### src/rtl/game_pkg.sv
// game_pkg: shared state encoding, round-length clamp and default widths for the memory game.
package game_pkg;

    localparam int LED_W_DEF  = 10;
    localparam int ADDR_W_DEF = 4;

    typedef enum logic [2:0] {IDLE, LOAD, SHOW, GAP, DONE} state_t;

    function automatic int clamp_len(input int len, input int seq_len);
        return (len == 0) ? 1 : ((len > seq_len) ? seq_len : len);
    endfunction

endpackage

### src/rtl/game_tick_timer.sv
// game_tick_timer: tick-qualified down-counter; expire fires on the tick that finds it at zero.
module game_tick_timer #(
    parameter int W = 2
) (
    input  logic         clk,
    input  logic         resetn,
    input  logic         load,
    input  logic [W-1:0] load_val,
    input  logic         en,
    input  logic         tick,
    output logic         expire
);
    logic [W-1:0] cnt;

    assign expire = en && tick && (cnt == '0);

    always_ff @(posedge clk or negedge resetn) begin
        if (!resetn)
            cnt <= '0;
        else if (load)
            cnt <= load_val;
        else if (en && tick)
            cnt <= expire ? '0 : cnt - W'(1);
    end
endmodule

### src/rtl/game_sequencer.sv
// game_sequencer: shows a round of random LED patterns with lit/blank timing and
// writes each pattern to the game register file.
module game_sequencer
    import game_pkg::*;
#(
    parameter int LED_W     = LED_W_DEF,
    parameter int ADDR_W    = ADDR_W_DEF,
    parameter int SEQ_LEN   = 10,
    parameter int ON_TICKS  = 2,
    parameter int OFF_TICKS = 1
) (
    input  logic              clk,
    input  logic              resetn,
    input  logic              tick,
    input  logic              start,
    input  logic              abort,
    input  logic [ADDR_W:0]   len,
    input  logic [LED_W-1:0]  randnum,
    output logic [LED_W-1:0]  led,
    output logic              we,
    output logic [ADDR_W-1:0] wn,
    output logic [LED_W-1:0]  d,
    output logic              busy,
    output logic              done
);
    localparam int MAX_T    = (ON_TICKS > OFF_TICKS) ? ON_TICKS : OFF_TICKS;
    localparam int TW       = $clog2(MAX_T + 1);
    localparam int OFF_LOAD = (OFF_TICKS > 0) ? OFF_TICKS - 1 : 0;

    state_t            state;
    logic [ADDR_W:0]   len_eff;
    logic [ADDR_W-1:0] idx;
    logic [LED_W-1:0]  val;
    logic              expire, item_end, last;

    // a blank pattern would be indistinguishable from the gap
    assign val      = (randnum == '0) ? LED_W'(1) : randnum;
    assign last     = ({1'b0, idx} + (ADDR_W+1)'(1)) == len_eff;
    assign item_end = expire && ((state == GAP) || (state == SHOW && OFF_TICKS == 0));

    game_tick_timer #(.W(TW)) u_timer (
        .clk      (clk),
        .resetn   (resetn),
        .load     ((state == LOAD) || (state == SHOW && expire)),
        .load_val ((state == LOAD) ? TW'(ON_TICKS - 1) : TW'(OFF_LOAD)),
        .en       ((state == SHOW) || (state == GAP)),
        .tick     (tick),
        .expire   (expire)
    );

    always_ff @(posedge clk or negedge resetn) begin
        if (!resetn) begin
            state   <= IDLE;
            len_eff <= '0;
            idx     <= '0;
            led     <= '0;
            we      <= 1'b0;
            wn      <= '0;
            d       <= '0;
            busy    <= 1'b0;
            done    <= 1'b0;
        end else begin
            we   <= 1'b0;
            done <= 1'b0;
            if (state != IDLE && abort) begin
                state <= IDLE;
                led   <= '0;
                busy  <= 1'b0;
                idx   <= '0;
            end else begin
                case (state)
                    IDLE: if (start && !abort) begin
                        len_eff <= (ADDR_W+1)'(clamp_len(int'(len), SEQ_LEN));
                        busy    <= 1'b1;
                        state   <= LOAD;
                    end
                    LOAD: begin
                        led   <= val;
                        d     <= val;
                        wn    <= idx;
                        we    <= 1'b1;
                        state <= SHOW;
                    end
                    SHOW: if (expire) begin
                        led <= '0;
                        if (OFF_TICKS > 0)
                            state <= GAP;
                    end
                    GAP:     ;
                    DONE:    state <= IDLE;
                    default: state <= IDLE;
                endcase
                if (item_end) begin
                    if (last) begin
                        state <= DONE;
                        done  <= 1'b1;
                        busy  <= 1'b0;
                        idx   <= '0;
                    end else begin
                        idx   <= idx + ADDR_W'(1);
                        state <= LOAD;
                    end
                end
            end
        end
    end
endmodule

### config.mk
export PLATFORM = asap7
export DESIGN_NAME = game_sequencer
export DESIGN_NICKNAME = d
export VERILOG_FILES = /design/src/rtl/game_pkg.sv /design/src/rtl/game_tick_timer.sv /design/src/rtl/game_sequencer.sv
export SDC_FILE = /design/constraint.sdc
export NUM_CORES = 1
export LEC_CHECK = 0
export BUFFER_PORTS_ARGS = -buffer_cell BUFx2_ASAP7_75t_R
export CAP_MARGIN = 20
export CORE_MARGIN = 1
export CORE_UTILIZATION = 50
export CORNER = BC
export DETAILED_ROUTE_END_ITERATION = 8
export PLACE_DENSITY = 0.78
export REMOVE_ABC_BUFFERS = 1
export SLEW_MARGIN = 20
export SYNTH_ARGS = -nofsm -noshare
export SYNTH_HDL_FRONTEND = slang
export SYNTH_SLANG_ARGS = --single-unit
### constraint.sdc
# times in ps, capacitances in fF
create_clock -name clk -period 200 [get_ports clk]
set_clock_uncertainty 20 [all_clocks]
set_input_delay 60 -clock clk [delete_from_list [all_inputs] [get_ports clk]]
set_output_delay 60 -clock clk [all_outputs]
set_load 5 [all_outputs]
==> impl_metrics.yaml <==
synth:
  ys_seq_area_frac: 0.5133
  netlist_area_sq_um: 29.54
  synth.distinct_cells: 29
  synth_area_per_cell_sq_um: 0.1434
  synth_seq_cells: 40
  syn_inst: 206
  yosys_warnings: 1
placement:
  portBuffers: 46
  place_area_sq_um: 37.30
  dp_hpwl_um: 428.5
  routabilityCongestion: 0.5309
  place_inst: 358
  dpl_worst_slack_ps: -15.18
power:
  p_sw_frac: 0.4001
  power_frac_seq: 0.347
  clock_power_share: 0.116
  p_sw_uw: 578.1
  finalPower_mw: 1.445
  p_comb_frac: 0.538
  powerDensity_nw_per_um2: 37550
  leakagePower_nw: 18.99
  vdd_drop_max_mv: 6.283
  p_int_uw: 866.8
final_layout:
  n_antenna_cell: 0
  final_cell_area_sq_um: 38.48
  area_growth_syn_to_layout_pct: 30.26
  fillers: 301
  post_route_cells_drive_above_1_share: 0.3854
  fin_cells: 370
  finalNetCount: 334
  multiInputGateArea_sq_um: 11.78
  regArea_sq_um: 15.16
setup_path:
  cp_num_buf_inv: 0
  r2r_end: "busy"
  cp_num_cells: 6
  r2r-start: "idx[0]"
  critPathLaunch: "idx[0]"
  cp-start-kind: "register"
  crit_path_max_fanout: 6
  crit_chain: "OR2x2 -> OR4x1 -> OAI21x1 -> OAI22x1 -> OR2x2 -> OA211x2"
  cpMostUsedCell: "OR2x2"
  cp_data_required_time_ps: 218
  critPathTopFamily: "simple AND/OR/NAND/NOR gates"
  slowest_delay_ps: 52
  crit_end: "busy"
  crit_type: "register to register"
  worst_setup_path_end_kind: "register"
  rr_worst_depth: 6
  worst-r2r-setup-slack_ps: -6
  crit_arrival_ps: 224
  critical_path.slowest_cell: "DFFASRHQNx1"
status:
  status: "complete, but fails checks"
  violations: "negative setup slack"
cts:
  clkTransAtPathRegs_ps: 25
  cts_buffer_depth: 2
  ctsHtreeMaxLevel: 2
  cts_tree: "done"
  clockRootBuffer: "BUFx2"
  cts_buffers: 5
  cts_sinks: 40
  clkLatencyLatePin_ps: 38
drt:
  drc: 0
  num_vias: 2154
  first_pass_iters: 3
  wl_um: 543
  viasPerCell: 5.822
  routedWlPerCell_um: 1.468
  drt_iter0_drc: 49
  ant_nets: 0
sta:
  setup_viol: 5
  fmax_mhz: 4844
  post-route-min-period_ps: 206.4
  report.final.slew_viol_count: 0
  fin_ws_ps: -6.423
  grt_setup_unrepaired: "yes"
  worstMarginPinSlew_ps: 71.98
  fin_crit_sh: 1.032
  timing.slew.headroom: 0.7751
  fin_setup_tns_ps: -10.07
  finalHoldViolCount: 0
floorplanning:
  die_w_um: 9.686
  die_y_um: 9.686
  start_util: 0.5132
  pin_count: 47
  dieArea_sq_um: 93.82
  num_rows: 28
  fp.coreArea_sq_um: 57.56
global_routing:
  grt_pass1_wl_um: 896
  grt_max_degree: 23
  grt_overflow: 0
  first_global_vias: 2014
  grtUsageTotal: 0.07612
flow_run:
  cap_violations: 0
hold_path:
  hold_path.class: "input port to asynchronous set/reset pin"
state kept, by name, indices dropped and copies added (netlist names):
register     count
state            3
d               10
we               1
done             1
busy             1
len_eff          4
wn               4
idx              4
u_timer.cnt      2
led             10
routing by layer:
metal / vias up / routed length (um) / part of all wire / GRT usage
M1: 845 / - / - / -
M2: 1157 / 185 / 0.34 / 0.1606
M3: 130 / 269 / 0.50 / 0.1573
M4: 22 / 68 / 0.13 / 0.03378
M5: 0 / 20 / 0.037 / 0.01973
M6: 0 / 0 / 0 / 0
M7: - / 0 / 0 / 0
cell usage in the layout (no fill, tap or decap), drive strengths merged:
master,count
OAI21,5
OA21,13
AO221,1
OR4,7
AND4,4
OA211,4
AND5,1
AND3,8
TIEHI,40
INV,46
AND2,15
AOI21,1
NAND2,9
AO32,1
NOR2,8
OAI22,2
AO22,11
AO21,11
DFFASRHQN,40
OR3,4
MAJ,1
BUF,75
OR2,4
XNOR2,3
repair_timing:
| item | 4_1_cts | 5_1_grt |
|---|---|---|
| setup buffers | 4 | 1 |
| resized for setup | 0 | 2 |
| endpoints found under the setup margin | 3 | 18 |
| pin swaps | 7 | 1 |
| hold buffers | 0 | 0 |
worst min-delay path by stage:
| stage | start | endpoint | slack, ps | cells past startpoint |
|---|---|---|---|---|
| 4_1_cts | resetn | len_eff[1] | 6 | 1 |
| 3_3_place_gp | len_eff[2] | len_eff[2] | 18 | 1 |
| 6_report | resetn | len_eff[1] | 5 | 1 |
| 5_1_grt | resetn | len_eff[1] | 4 | 1 |
| 3_5_place_dp | len_eff[2] | len_eff[2] | 18 | 1 |
| 2_1_floorplan | len_eff[2] | len_eff[2] | 17 | 1 |
synthesized netlist by cell type, drive strengths merged:
| cell type | n | area (sq um) |
|---|---|---|
| AND2 | 15 | 1.312 |
| AND3 | 8 | 0.6998 |
| AND4 | 4 | 0.4374 |
| AND5 | 1 | 0.2916 |
| AO21 | 11 | 0.9623 |
| AO22 | 11 | 1.443 |
| AO221 | 1 | 0.1458 |
| AO32 | 1 | 0.1166 |
| AOI21 | 1 | 0.1166 |
| BUF | 6 | 0.5395 |
| DFFASRHQN | 40 | 15.16 |
| INV | 46 | 2.070 |
| MAJ | 1 | 0.1312 |
| NAND2 | 9 | 0.7873 |
| NOR2 | 8 | 0.6998 |
| OA21 | 13 | 1.327 |
| OA211 | 4 | 0.4666 |
| OAI21 | 5 | 0.5832 |
| OAI22 | 2 | 0.2916 |
| OR2 | 4 | 0.3499 |
| OR3 | 4 | 0.3499 |
| OR4 | 7 | 0.7144 |
| TIEHI | 1 | 0.04374 |
| XNOR2 | 3 | 0.4957 |
cell type report:
cell class              count  area share
clock buffers               7     0.01743
tie cells                  40     0.04547
flip-flops and latches     40      0.3941
well taps                  56     0.04244
repair buffers             68      0.1402
multi-input cells         113      0.3062
inverters                  46     0.05419
power by group through the flow:
stage                     clock network [mW]  registers, mW  logic [mW]
after CTS                              0.169          0.502       0.773
after global routing                   0.177          0.506       0.812
after detailed placement                   0          0.510       0.760
final                                  0.167          0.501       0.777
after floorplan                            0          0.512       0.557
after global placement                     0          0.509       0.752
kinds of logic (layout without fill, tap and decap cells):
family / Yosys count / in the layout / share of synthesized area
fa+ha+maj: 1 / 1 / 0.004442
compound gates: 49 / 49 / 0.1846
xor+xnor: 3 / 3 / 0.01678
other cells: 1 / 40 / 0.001481
flops: 40 / 40 / 0.5133
buf+inv: 52 / 121 / 0.08835
simple gates: 60 / 60 / 0.1910
stage by stage:
| stage | hold slack [ps] | util |
|---|---|---|
| 3_5_place_dp | 18.41 | 0.6479 |
| 5_1_grt | 3.935 | 0.6684 |
| 2_1_floorplan | 16.87 | - |
| 3_3_place_gp | 17.98 | 0.6479 |
| 6_report | 4.588 | 0.6684 |
| 4_1_cts | 6.193 | 0.6657 |
No activity file was read; power rests on OpenSTA's default activity.
